===== src/rtl/floo_axis_vc_scheduler_if.sv =====
//------------------------------------------------------------------------------
// floo_axis_vc_scheduler_if : VC handshake, credit and status bundle. Rev 1.0
//------------------------------------------------------------------------------
`default_nettype none

interface floo_axis_vc_scheduler_if #(
  parameter int unsigned NumCredits = 8
);
  localparam int unsigned CntWidth = $clog2(NumCredits + 1);

  logic                req_valid_i;
  logic                rsp_valid_i;
  logic                req_gnt_o;
  logic                rsp_gnt_o;
  logic                out_valid_o;
  logic                out_ready_i;
  logic                sel_o;
  logic                credit_req_i;
  logic                credit_rsp_i;
  logic [CntWidth-1:0] credits_req_o;
  logic [CntWidth-1:0] credits_rsp_o;
  logic                overflow_o;

  modport slave (
    input  req_valid_i, rsp_valid_i, out_ready_i, credit_req_i, credit_rsp_i,
    output req_gnt_o, rsp_gnt_o, out_valid_o, sel_o, credits_req_o, credits_rsp_o,
           overflow_o
  );

  modport master (
    output req_valid_i, rsp_valid_i, out_ready_i, credit_req_i, credit_rsp_i,
    input  req_gnt_o, rsp_gnt_o, out_valid_o, sel_o, credits_req_o, credits_rsp_o,
           overflow_o
  );
endinterface

`default_nettype wire


===== src/rtl/floo_axis_vc_scheduler.sv =====
//------------------------------------------------------------------------------
// floo_axis_vc_scheduler : credit-based REQ/RSP scheduler for the shared AXIS link. Rev 1.0
//------------------------------------------------------------------------------
`default_nettype none

module floo_axis_vc_scheduler #(
  parameter int unsigned NumCredits = 8,
  parameter int unsigned MaxBurst   = 4
) (
  input  logic                    clk_i,
  input  logic                    rst_i,
  floo_axis_vc_scheduler_if.slave bus
);
  localparam int unsigned CntWidth   = $clog2(NumCredits + 1);
  localparam int unsigned BurstWidth = $clog2(MaxBurst + 1);
  localparam logic [CntWidth-1:0]   CntFull   = CntWidth'(NumCredits);
  localparam logic [CntWidth-1:0]   CntOne    = CntWidth'(1);
  localparam logic [BurstWidth-1:0] BurstFull = BurstWidth'(MaxBurst);
  localparam logic [BurstWidth-1:0] BurstOne  = BurstWidth'(1);

  typedef enum logic {OWN_RSP = 1'b0, OWN_REQ = 1'b1} owner_e;

  owner_e                owner_q, owner_d;
  logic [BurstWidth-1:0] burst_q, burst_d;
  logic                  lock_q, lock_d;
  logic                  locked_sel_q, locked_sel_d;
  logic [CntWidth-1:0]   credits_req_q, credits_req_d;
  logic [CntWidth-1:0]   credits_rsp_q, credits_rsp_d;
  logic                  overflow_q, overflow_d;

  logic elig_req, elig_rsp, elig_own, elig_oth, own_bit;
  logic offer, chosen, hs, dec_req, dec_rsp;

  always_ff @(posedge clk_i or posedge rst_i) begin
    if (rst_i) begin
      owner_q       <= OWN_REQ;
      burst_q       <= '0;
      lock_q        <= 1'b0;
      locked_sel_q  <= 1'b0;
      credits_req_q <= CntFull;
      credits_rsp_q <= CntFull;
      overflow_q    <= 1'b0;
    end else begin
      owner_q       <= owner_d;
      burst_q       <= burst_d;
      lock_q        <= lock_d;
      locked_sel_q  <= locked_sel_d;
      credits_req_q <= credits_req_d;
      credits_rsp_q <= credits_rsp_d;
      overflow_q    <= overflow_d;
    end
  end

  always_comb begin
    elig_req = bus.req_valid_i && (credits_req_q != '0);
    elig_rsp = bus.rsp_valid_i && (credits_rsp_q != '0);
    own_bit  = (owner_q == OWN_REQ);
    elig_own = own_bit ? elig_req : elig_rsp;
    elig_oth = own_bit ? elig_rsp : elig_req;

    offer  = 1'b0;
    chosen = own_bit;
    // burst_q == 0 only right after reset: the owner has no running burst, so a tie goes to the other side
    if (lock_q) begin
      offer  = 1'b1;
      chosen = locked_sel_q;
    end else if (elig_own && (((burst_q != '0) && (burst_q < BurstFull)) || !elig_oth)) begin
      offer  = 1'b1;
      chosen = own_bit;
    end else if (elig_oth) begin
      offer  = 1'b1;
      chosen = !own_bit;
    end

    hs      = offer && bus.out_ready_i;
    dec_req = hs && chosen;
    dec_rsp = hs && !chosen;

    owner_d      = owner_q;
    burst_d      = burst_q;
    lock_d       = lock_q;
    locked_sel_d = locked_sel_q;
    if (offer && !bus.out_ready_i) begin
      lock_d       = 1'b1;
      locked_sel_d = chosen;
    end
    if (hs) begin
      lock_d = 1'b0;
      if (chosen == own_bit) begin
        if (!elig_oth)                burst_d = BurstOne;
        else if (burst_q != BurstFull) burst_d = burst_q + BurstOne;
      end else begin
        owner_d = chosen ? OWN_REQ : OWN_RSP;
        burst_d = BurstOne;
      end
    end

    credits_req_d = credits_req_q;
    credits_rsp_d = credits_rsp_q;
    overflow_d    = overflow_q;
    if (dec_req && !bus.credit_req_i) begin
      credits_req_d = credits_req_q - CntOne;
    end else if (!dec_req && bus.credit_req_i) begin
      if (credits_req_q == CntFull) overflow_d    = 1'b1;
      else                          credits_req_d = credits_req_q + CntOne;
    end
    if (dec_rsp && !bus.credit_rsp_i) begin
      credits_rsp_d = credits_rsp_q - CntOne;
    end else if (!dec_rsp && bus.credit_rsp_i) begin
      if (credits_rsp_q == CntFull) overflow_d    = 1'b1;
      else                          credits_rsp_d = credits_rsp_q + CntOne;
    end
  end

  // Handshake outputs are forced low for the whole reset window, even mid-cycle
  assign bus.out_valid_o   = offer && !rst_i;
  assign bus.sel_o         = offer && chosen && !rst_i;
  assign bus.req_gnt_o     = dec_req && !rst_i;
  assign bus.rsp_gnt_o     = dec_rsp && !rst_i;
  assign bus.credits_req_o = credits_req_q;
  assign bus.credits_rsp_o = credits_rsp_q;
  assign bus.overflow_o    = overflow_q;

endmodule

`default_nettype wire

===== src/flat_wrapper.sv =====
// flat-port wrapper written by rule: the top's interface ports become plain ports
module floo_axis_vc_scheduler_flat 
#(
  parameter int unsigned NumCredits = 8,
  parameter int unsigned MaxBurst   = 4
)
  (clk_i, rst_i, bus_req_valid_i, bus_rsp_valid_i, bus_out_ready_i, bus_credit_req_i, bus_credit_rsp_i, bus_req_gnt_o, bus_rsp_gnt_o, bus_out_valid_o, bus_sel_o, bus_credits_req_o, bus_credits_rsp_o, bus_overflow_o);
  floo_axis_vc_scheduler_if #(.NumCredits(NumCredits)) bus_i ();
  input  logic clk_i;
  input  logic rst_i;
  input wire logic [$bits(bus_i.req_valid_i)-1:0] bus_req_valid_i;
  input wire logic [$bits(bus_i.rsp_valid_i)-1:0] bus_rsp_valid_i;
  input wire logic [$bits(bus_i.out_ready_i)-1:0] bus_out_ready_i;
  input wire logic [$bits(bus_i.credit_req_i)-1:0] bus_credit_req_i;
  input wire logic [$bits(bus_i.credit_rsp_i)-1:0] bus_credit_rsp_i;
  output wire logic [$bits(bus_i.req_gnt_o)-1:0] bus_req_gnt_o;
  output wire logic [$bits(bus_i.rsp_gnt_o)-1:0] bus_rsp_gnt_o;
  output wire logic [$bits(bus_i.out_valid_o)-1:0] bus_out_valid_o;
  output wire logic [$bits(bus_i.sel_o)-1:0] bus_sel_o;
  output wire logic [$bits(bus_i.credits_req_o)-1:0] bus_credits_req_o;
  output wire logic [$bits(bus_i.credits_rsp_o)-1:0] bus_credits_rsp_o;
  output wire logic [$bits(bus_i.overflow_o)-1:0] bus_overflow_o;
  assign bus_i.req_valid_i = bus_req_valid_i;
  assign bus_i.rsp_valid_i = bus_rsp_valid_i;
  assign bus_i.out_ready_i = bus_out_ready_i;
  assign bus_i.credit_req_i = bus_credit_req_i;
  assign bus_i.credit_rsp_i = bus_credit_rsp_i;
  assign bus_req_gnt_o = bus_i.req_gnt_o;
  assign bus_rsp_gnt_o = bus_i.rsp_gnt_o;
  assign bus_out_valid_o = bus_i.out_valid_o;
  assign bus_sel_o = bus_i.sel_o;
  assign bus_credits_req_o = bus_i.credits_req_o;
  assign bus_credits_rsp_o = bus_i.credits_rsp_o;
  assign bus_overflow_o = bus_i.overflow_o;
  floo_axis_vc_scheduler #(.NumCredits(NumCredits), .MaxBurst(MaxBurst)) u_core (.clk_i(clk_i), .rst_i(rst_i), .bus(bus_i));
endmodule

===== config.mk =====
export PLATFORM = ihp-sg13g2
export DESIGN_NAME = floo_axis_vc_scheduler_flat
export DESIGN_NICKNAME = d
export VERILOG_FILES = /design/src/rtl/floo_axis_vc_scheduler_if.sv /design/src/rtl/floo_axis_vc_scheduler.sv /design/src/flat_wrapper.sv
export SDC_FILE = /design/constraint.sdc
export NUM_CORES = 1
export LEC_CHECK = 0
export BUFFER_PORTS_ARGS = -buffer_cell sg13g2_buf_4
export CAP_MARGIN = 20
export CORE_UTILIZATION = 35
export CTS_BUF_LIST = sg13g2_buf_4 sg13g2_buf_8 sg13g2_buf_16
export DETAILED_ROUTE_END_ITERATION = 8
export SETUP_SLACK_MARGIN = 0.02
export SLEW_MARGIN = 20
export SYNTH_ARGS = -nofsm -noshare
export SYNTH_HDL_FRONTEND = slang
export SYNTH_SLANG_ARGS = --single-unit

===== constraint.sdc =====
create_clock -name clk_i -period 2.1 [get_ports clk_i]
set_input_delay 0.315 -clock clk_i [delete_from_list [all_inputs] [get_ports clk_i]]
set_output_delay 0.315 -clock clk_i [all_outputs]
set_load 0.1 [all_outputs]

==> results of run 1 <==
-- stage by stage --
step | setup WS [ps] | utilization | power [mW] | hold WS, ps
6_report | 209 | 0.452 | 1.63 | 305
5_1_grt | 116 | 0.452 | 1.72 | 297
4_1_cts | 227 | 0.452 | 1.64 | 295
3_5_place_dp | 440 | 0.433 | 1.47 | 304
3_3_place_gp | 503 | 0.433 | 1.46 | 295
2_1_floorplan | 106 | - | 1.27 | 280
-- layout make-up --
class,count,area (um2)
Inverter,11,59.9
Multi-Input combinational cell,88,962
Fill cell,302,2610
Clock buffer,5,72.6
Clock inverter,3,16.3
Sequential cell,15,746
Timing Repair Buffer,22,298
-- Yosys cell counts --
master	number
a21oi_1	4
a21o_1	1
dfrbpq_1	15
a22oi_1	7
nor2_1	9
nand2_1	6
nor2_2	1
nand3_1	4
nand4_1	1
o21ai_1	9
nor4_2	1
or3_1	1
or2_1	2
and3_1	3
nor3_2	2
xor2_1	2
or4_1	1
inv_1	11
mux2_1	6
and2_1	7
nor3_1	3
or2_2	1
nor2b_1	3
xnor2_1	4
a221oi_1	1
nand2b_1	5
a21oi_2	4
-- final timing paths --
check / startpoint / to / slack [ps] / depth (start not counted)
hold / removal: bus_out_ready_i / u_core.lock_q / 300 / 2
min in group asynchronous: rst_i / u_core.bus.credits_req_o[1] / 600 / 3
setup reg to reg: u_core.bus.credits_req_o[0] / u_core.bus.credits_rsp_o[1] / 560 / 7
max in group asynchronous: rst_i / u_core.bus.credits_rsp_o[3] / 1180 / 4
hold reg to reg: u_core.bus.overflow_o / u_core.bus.overflow_o / 320 / 1
setup / recovery: u_core.bus.credits_req_o[0] / bus_rsp_gnt_o / 210 / 7
-- cell families (layout without fill, tap and decap cells) --
group	after synthesis	after routing	share of synthesized area
multiplexers	6	6	0.0623
flip-flops	15	15	0.420
XOR/XNOR	6	6	0.0498
buffers and inverters	11	41	0.0342
AND/OR/NAND/NOR	50	50	0.274
AO/OA/AOI/OAI	26	26	0.160
-- metal layers --
layer / up-vias / share of wire
Metal1: 467 / -
Metal2: 388 / 0.52
Metal3: 10 / 0.47
Metal4: 0 / 0.015
Metal5: - / 0
-- power by group through the flow --
stage	registers [mW]	clock network [mW]	logic [mW]
finish	0.677	0.163	0.791
global route	0.697	0.183	0.838
CTS	0.678	0.169	0.796
detailed placement	0.683	0	0.792
global placement	0.674	0	0.786
floorplan	0.879	0	0.386
-- critical path, stage by stage, from the launching register on --
cell and delay, ps:
dfrbpq_2 220, nor3_2 180, a21oi_2 140, a22oi_1 130
nand3_1 210, a21oi_2 210, and2_1 140, buf_4 160
-- state kept, by name, summed over array words and instances (netlist names) --
signal	cells
u_core.locked_sel_q	1
u_core.lock_q	1
u_core.burst_q	3
u_core.own_bit	1
u_core.bus.credits_req_o	4
u_core.bus.overflow_o	1
u_core.bus.credits_rsp_o	4
==> impl_metrics.csv, run 1 <==
group,metric,value,unit
detailed_routing,post_drt_via_cell_ratio,6.01,
run,maxCapViolCount,0,
detailed_routing,dr.pass1.iters,4,
floorplan,coreArea,0.00477,mm2
worst_setup_path,end_kind,"output pin",
timing,hold_viol_final,0,
synthesis,yosys-top-cells-area,"dfrbpq_1 42%, mux2_1 6.2%, o21ai_1 4.7%",
finish,final_common_cell,"buf_4",
place,dp_hpwl,2640,um
place,place.gp.congestion,0.489,
finish,design_area,0.00215,mm2
synthesis,syn-instance-count,114,
timing,finalMaxSlewViolations,0,
floorplan,fp-row-count,18,
synthesis,synth_seq_area_share,0.420,
synthesis,synth-seq-cells,15,
clocking,cts_root_buffer,"buf_4",
detailed_routing,wl,3340,um
finish,layout_common_cells,"24 x buf_4, 14 x inv_1, 9 x o21ai_1, 9 x dfrbpq_1, 8 x nor2_1",
place,dpl-instance-area,0.00206,mm2
clocking,cts.reportedPaths.clkPinSlew,40,ps
finish,layout-drive-gt1-share,0.292,
power,leakagePower,173,nW
hold_path,hp-class,"in -> reg",
global_routing,grt_usage,0.0476,
finish,syn2layout_area_growth,23.1,%
synthesis,synth.distinct_cells,27,
detailed_routing,route.vias.total,865,
floorplan,start_util,0.367,
clocking,hold_buffers,0,
finish,antenna_cells,0,
global_routing,grt_pass1_wl,5630,um
global_routing,grt.metal2_usage,0.116,
timing,worstMarginPinSlew,252,ps
detailed_routing,metal3WireLength,1560,um
global_routing,antenna_found_initial,0,
synthesis,postSynthAreaPerCell,15.3,um2
place,io_buffers,19,
global_routing,grtUsagemetal4,0,
timing,tns,0,ps
global_routing,overflow,0,
power,p_int,0.921,mW
finish,stdcell_count,144,
timing,setup_viol,0,
power,p_comb_frac,0.485,
timing,slew_headroom,0.900,
detailed_routing,metal4_length,51,um
finish,finalNetCount,150,
power,irDropWorstVdd,6.09,mV
detailed_routing,wl_metal2,1730,um
power,pwr-share-seq,0.415,
global_routing,grt_pass1_vias,908,
floorplan,num_io_pins,20,
clocking,clk_latency,180,ps
synthesis,synth_largest_area_cell,"dfrbpq_1",
worst_setup_path,cp.arrival,1580,ps
status,status,"complete, no violations",
clocking,cts_setup_buffers,0,
clocking,htreeDepth,2,
floorplan,die_w,106,um
power,power_density,757,mW/mm2
power,p_sw_frac,0.435,
timing,skew,6.14,ps
power,clkPwrFrac,0.100,
detailed_routing,drtIter0Drc,63,
synthesis,synth_top_area_share,0.420,
clocking,cts_resized,0,
detailed_routing,wire_per_inst,23.2,um
floorplan,n_tap_cell,0,
clocking,cts_tree,"done",
worst_setup_path,cp-start-kind,"flop",
synthesis,yosys_warnings,1,
timing,period_minus_slack,1890,ps
floorplan,die_h,106,um
detailed_routing,drc,0,
worst_setup_path,path_max_fanout,8,
detailed_routing,drtAntennaViolNets,0,
synthesis,syn_nets,121,
synthesis,syn_area,0.00175,mm2
clocking,clockBufferDepth,2,
global_routing,metal3_usage,0.0791,
timing,fmax,529,MHz
timing,drv_fanout,0,
timing,rsz0062_at_grt,"no",
clocking,cts_inserted_buffers,5,
clocking,numClockSinks,15,
place,dp.cells,136,
floorplan,dieArea,0.0112,mm2
power,switching_power,0.709,mW
global_routing,gr-max-usage-layer,"Metal2",
worst_setup_path,crit_required,1780,ps
timing,fin_crit_sh,0.900,
worst_setup_path,crit_type,"reg -> out",
global_routing,grt_start_max_net_pins,9,
Power figures use the tool's default switching activity.
==> inputs of run 2 (changes only) <==
--- a/config.mk
+++ b/config.mk
@@ -7,7 +7,7 @@
 export LEC_CHECK = 0
 export BUFFER_PORTS_ARGS = -buffer_cell sg13g2_buf_4
 export CAP_MARGIN = 20
-export CORE_UTILIZATION = 35
+export CORE_UTILIZATION = 42
 export CTS_BUF_LIST = sg13g2_buf_4 sg13g2_buf_8 sg13g2_buf_16
 export DETAILED_ROUTE_END_ITERATION = 8
 export SETUP_SLACK_MARGIN = 0.02
==> run 2 against run 1 <==
Against the previous run:
- clock skew increased by 2.4 ps
- utilization increased by 11 points
- routed wire length decreased by 2.8%
- count of clock-buffer cells in the layout unchanged
- maximum frequency increased by 1.5%
- sequential share of layout area unchanged
- global-route usage increased by 0.51 points
- die area decreased by 11%
- flip-flop and latch count unchanged
- via count increased by 2.0%
- largest power group unchanged
- highest routed layer unchanged
==> impl_metrics.csv, run 2 (same netlist as run 1, synthesis figures left out) <==
group,metric,value,unit
worst_setup_path,max_stage_delay,220,ps
detailed_routing,drtIter0Drc,75,
detailed_routing,metal3WireLength,1420,um
clocking,cts_root_buffer,"buf_4",
power,power_density,759,mW/mm2
status,status,"complete, no violations",
worst_setup_path,path_cells,"nor3_2 > a21oi_2 > a22oi_1 > nand3_1 > a21oi_2 > and2_1 > buf_4",
finish,antenna_cells,0,
detailed_routing,wire_per_inst,22.6,um
detailed_routing,drtAntennaViolNets,0,
finish,finalNetCount,150,
floorplan,fp-row-count,16,
timing,fmax,537,MHz
clocking,clk_latency,190,ps
finish,syn2layout_area_growth,23.1,%
timing,tns,0,ps
detailed_routing,wl_metal2,1770,um
global_routing,grt_usage,0.0526,
timing,hold_viol_final,0,
place,place.gp.congestion,0.475,
clocking,cts_setup_buffers,0,
clocking,cts_tree,"done",
floorplan,num_io_pins,20,
worst_setup_path,end_kind,"output pin",
hold_path,hp-class,"in -> reg",
timing,period_minus_slack,1860,ps
worst_setup_path,cp-start-kind,"flop",
worst_setup_path,cp-endpoint,"bus_rsp_gnt_o",
worst_setup_path,cp.arrival,1550,ps
detailed_routing,metal4_length,61,um
floorplan,dieArea,0.00991,mm2
timing,worstMarginPinSlew,225,ps
clocking,cts_inserted_buffers,5,
worst_setup_path,crit_required,1780,ps
power,leakagePower,119,nW
finish,utilization,0.558,
place,pre_cts_slack,441,ps
floorplan,die_w,99.5,um
timing,drv_fanout,0,
worst_setup_path,startpoint,"u_core.bus.credits_req_o[0]",
global_routing,grt_pass1_wl,5410,um
timing,hold_ws,292,ps
worst_setup_path,path_max_fanout,8,
global_routing,overflow,0,
detailed_routing,wl,3250,um
clocking,htreeDepth,2,
timing,rsz0062_at_grt,"no",
run,maxCapViolCount,0,
power,power,1.63,mW
worst_setup_path,crit_path_frequent_cell,"a21oi_2",
floorplan,start_util,0.453,
timing,slew_headroom,0.910,
finish,layout_common_cells,"24 x buf_4, 14 x inv_1, 9 x o21ai_1, 9 x dfrbpq_1, 8 x nor2_1",
worst_setup_path,crit_type,"reg -> out",
floorplan,n_tap_cell,0,
worst_setup_path,r2r_slack,600,ps
detailed_routing,drc,0,
clocking,clockBufferDepth,2,
hold_path,hold_path_depth,2,
clocking,numClockSinks,15,
finish,fillCellCount,219,
global_routing,antenna_found_initial,0,
detailed_routing,dr.pass1.iters,4,
timing,finalMaxSlewViolations,0,
timing,skew,8.52,ps
clocking,cts_resized,0,
detailed_routing,post_drt_via_cell_ratio,6.13,
detailed_routing,route.vias.total,882,
finish,regArea,746,um2
worst_setup_path,reg2reg_depth,7,
clocking,hold_buffers,0,
worst_setup_path,r2r_end,"u_core.bus.credits_rsp_o[1]",
place,io_buffers,19,
floorplan,die_h,99.5,um
finish,layout-drive-gt1-share,0.292,
place,dp_hpwl,2540,um
power,irDropWorstVdd,5.74,mV
timing,fin_crit_sh,0.887,
worst_setup_path,slowest_stage,"dfrbpq_2",
timing,setup_viol,0,
floorplan,coreArea,0.00386,mm2
worst_setup_path,r2r-start,"u_core.bus.credits_req_o[0]",
global_routing,grt_start_max_net_pins,9,
finish,final_common_cell,"buf_4",
finish,multi_input_area,962,um2
timing,fin_ws,236,ps
clocking,cts.reportedPaths.clkPinSlew,40,ps
global_routing,grt_pass1_vias,887,
==> run 2: area by class of cell <==
type | count | area share
Multi-Input combinational cell | 88 | 0.447
Sequential cell | 15 | 0.346
Timing Repair Buffer | 22 | 0.138
Clock buffer | 5 | 0.0337
Inverter | 11 | 0.0278
Clock inverter | 3 | 0.00758
==> run 2: worst min-delay path by stage <==
stage	start	to	slack [ps]
floorplan	u_core.burst_q[1]	u_core.burst_q[1]	280
global placement	u_core.burst_q[1]	u_core.burst_q[1]	300
detailed placement	u_core.bus.overflow_o	u_core.bus.overflow_o	300
CTS	bus_out_ready_i	u_core.lock_q	290
global route	bus_out_ready_i	u_core.lock_q	290
finish	bus_out_ready_i	u_core.lock_q	290
==> run 2: critical path: cells and delay by family (launching register included) <==
family	cells	cell delay, ps
AND/OR/NAND/NOR	3	520
AO/OA/AOI/OAI	3	470
flip-flops	1	220
buffers and inverters	1	160
==> run 2: metal layers <==
layer,part of all wire,up-vias,track usage
Metal5,0,-,0
Metal4,0.019,0,0
Metal3,0.44,13,0.0820
Metal2,0.54,404,0.135
Metal1,-,465,-
==> run 2: power by group <==
group | switching [mW] | internal, mW
logic | 0.525 | 0.266
clock network | 0.0740 | 0.0915
registers | 0.113 | 0.564
total | 0.712 | 0.921
==> run 2: per-stage QoR <==
step / area [um2] / instances
detailed placement: 2060 / 136
global placement: 2060 / 136
global route: 2150 / 144
floorplan: 1770 / 114
finish: 2150 / 144
CTS: 2150 / 144
==> inputs of run 3 (changes only) <==
--- a/config.mk
+++ b/config.mk
@@ -10,6 +10,7 @@
 export CORE_UTILIZATION = 42
 export CTS_BUF_LIST = sg13g2_buf_4 sg13g2_buf_8 sg13g2_buf_16
 export DETAILED_ROUTE_END_ITERATION = 8
+export PLACE_DENSITY = 0.66
 export SETUP_SLACK_MARGIN = 0.02
 export SLEW_MARGIN = 20
 export SYNTH_ARGS = -nofsm -noshare
==> constraint.sdc (replaced) <==
create_clock -name clk_i -period 1.6 [get_ports clk_i]
set_input_delay 0.24 -clock clk_i [delete_from_list [all_inputs] [get_ports clk_i]]
set_output_delay 0.24 -clock clk_i [all_outputs]
set_load 0.1 [all_outputs]
==> run 3 against run 2 <==
Against the previous run:
- cell count is 17% higher
- power is 39% higher
- clock power is 33% higher
- design area is 11% higher
- sequential share of layout area is 3.3 points lower
- sequential power is 27% higher
- clock skew is 0.99 ps lower
- utilization is 6.0 points higher
- global-route usage is 0.13 points higher
- non-clock buffer count is 24 higher
- combinational power is 50% higher
- critical path type unchanged
- highest routed layer unchanged
==> impl_metrics.csv, run 3 (same netlist as run 1, synthesis figures left out) <==
group,metric,value,unit
place,dp_hpwl,2490,um
timing,finalMaxSlewViolations,0,
floorplan,start_util,0.453,
floorplan,die_w,99.5,um
clocking,cts.reportedPaths.clkPinSlew,40,ps
timing,tns,0,ps
run,maxCapViolCount,0,
floorplan,die_h,99.5,um
place,dpl-instance-area,0.00209,mm2
detailed_routing,wire_per_inst,20.7,um
worst_setup_path,r2r_slack,80,ps
hold_path,hold_start,"bus_out_ready_i",
worst_setup_path,cp.arrival,1310,ps
worst_setup_path,r2r_end,"u_core.locked_sel_q",
detailed_routing,metal3WireLength,1440,um
worst_setup_path,crit_required,1360,ps
finish,syn2layout_area_growth,36.3,%
place,io_buffers,19,
detailed_routing,wl,3480,um
finish,layout_common_cells,"26 x buf_1, 22 x buf_4, 13 x inv_1",
place,place.gp.congestion,0.510,
global_routing,grt_usage,0.0540,
clocking,numClockSinks,15,
timing,fmax,646,MHz
worst_setup_path,path_max_fanout,4,
timing,hold_viol_final,0,
detailed_routing,route.vias.total,974,
status,status,"complete, no violations",
timing,worstMarginPinSlew,243,ps
power,irDropWorstVdd,7.42,mV
global_routing,antenna_found_initial,0,
worst_setup_path,end_kind,"output pin",
power,leakagePower,109,nW
timing,slew_headroom,0.903,
detailed_routing,wl_metal2,1950,um
detailed_routing,highest_layer,"Metal4",
detailed_routing,drc,0,
detailed_routing,post_drt_via_cell_ratio,5.80,
global_routing,grt_pass1_vias,977,
floorplan,dieArea,0.00991,mm2
global_routing,overflow,0,
clocking,clockBufferDepth,2,
clocking,htreeDepth,2,
detailed_routing,dr.pass1.iters,4,
timing,setup_viol,0,
floorplan,fp-row-count,16,
worst_setup_path,r2r-start,"u_core.bus.credits_req_o[0]",
hold_path,hp-class,"in -> reg",
finish,stdcell_count,168,
worst_setup_path,cp-start-kind,"flop",
place,pre_cts_slack,119,ps
timing,fin_crit_sh,0.967,
timing,period_minus_slack,1550,ps
timing,drv_fanout,0,
timing,rsz0062_at_grt,"yes",
finish,final_common_cell,"buf_1",
floorplan,n_tap_cell,0,
finish,antenna_cells,0,
floorplan,coreArea,0.00386,mm2
clocking,cts_root_buffer,"buf_4",
worst_setup_path,reg2reg_depth,14,
clocking,cts_tree,"done",
finish,layout-drive-gt1-share,0.280,
finish,design_area,0.00238,mm2
detailed_routing,drtIter0Drc,37,
timing,skew,7.54,ps
detailed_routing,metal4_length,89,um
floorplan,num_io_pins,20,
clocking,clk_latency,180,ps
detailed_routing,drtAntennaViolNets,0,
hold_path,hold_path_depth,2,
timing,fin_ws,53.2,ps
finish,finalNetCount,174,
power,power_density,953,mW/mm2
global_routing,grt_start_max_net_pins,9,
clocking,cts_inserted_buffers,5,
place,dp.cells,138,
global_routing,grt_pass1_wl,5590,um
worst_setup_path,crit_type,"reg -> out",
hold_path,hold_end,"u_core.lock_q",
[run 3: worst max-delay path by stage]
stage	slack (ps)	cells past startpoint	startpoint	end
4_1_cts	30	8	u_core.bus.credits_rsp_o[1]	bus_req_gnt_o
3_3_place_gp	150	8	u_core.bus.credits_req_o[1]	u_core.bus.credits_rsp_o[1]
6_report	50	8	u_core.bus.credits_rsp_o[0]	bus_req_gnt_o
3_5_place_dp	120	8	u_core.bus.credits_rsp_o[0]	bus_req_gnt_o
2_1_floorplan	-290	6	u_core.bus.credits_req_o[1]	bus_req_gnt_o
5_1_grt	-50	14	u_core.bus.credits_req_o[0]	u_core.locked_sel_q
[run 3: where the power goes]
part           internal (mW)  switching [mW]
Sequential             0.739           0.123
Combinational          0.439           0.751
Clock                  0.120          0.0993
[run 3: metal layers]
metal,up-vias,track usage
Metal1,514,-
Metal2,434,0.142
Metal3,26,0.0809
Metal4,0,0
Metal5,-,0
[run 3: what timing repair did]
| item | in CTS | in global routing |
|---|---|---|
| setup endpoints to repair | 3 | 3 |
| pin swaps | 5 | 6 |
| resized for setup | 3 | 2 |
| endpoints found under the hold margin | 0 | 0 |
| setup buffers | 10 | 12 |
| hold buffers | 0 | 0 |
[run 3: layout make-up]
cell class	instances	area [um2]
multi-input combinational	88	974
sequential	15	746
fill	201	1480
inverter	11	61.7
clock buffer	5	72.6
clock inverter	3	16.3
timing repair buffer	46	513
[run 3: critical path, cell delays in order (launching register included)]
cell	delay (ps)
dfrbpq_2	200
or3_1	170
o21ai_1	130
a22oi_1	120
and3_1	120
nor2_2	60
and2_2	110
and2_2	120
buf_16	90
[run 3: stage by stage]
step                      hold WS (ps)  utilization  total power [mW]
final                              232        0.617              2.27
after global routing               221        0.617              2.39
after CTS                          222        0.592              2.22
after detailed placement           300        0.541              1.94
after global placement             299        0.541              1.92
after floorplan                    280            -              1.67
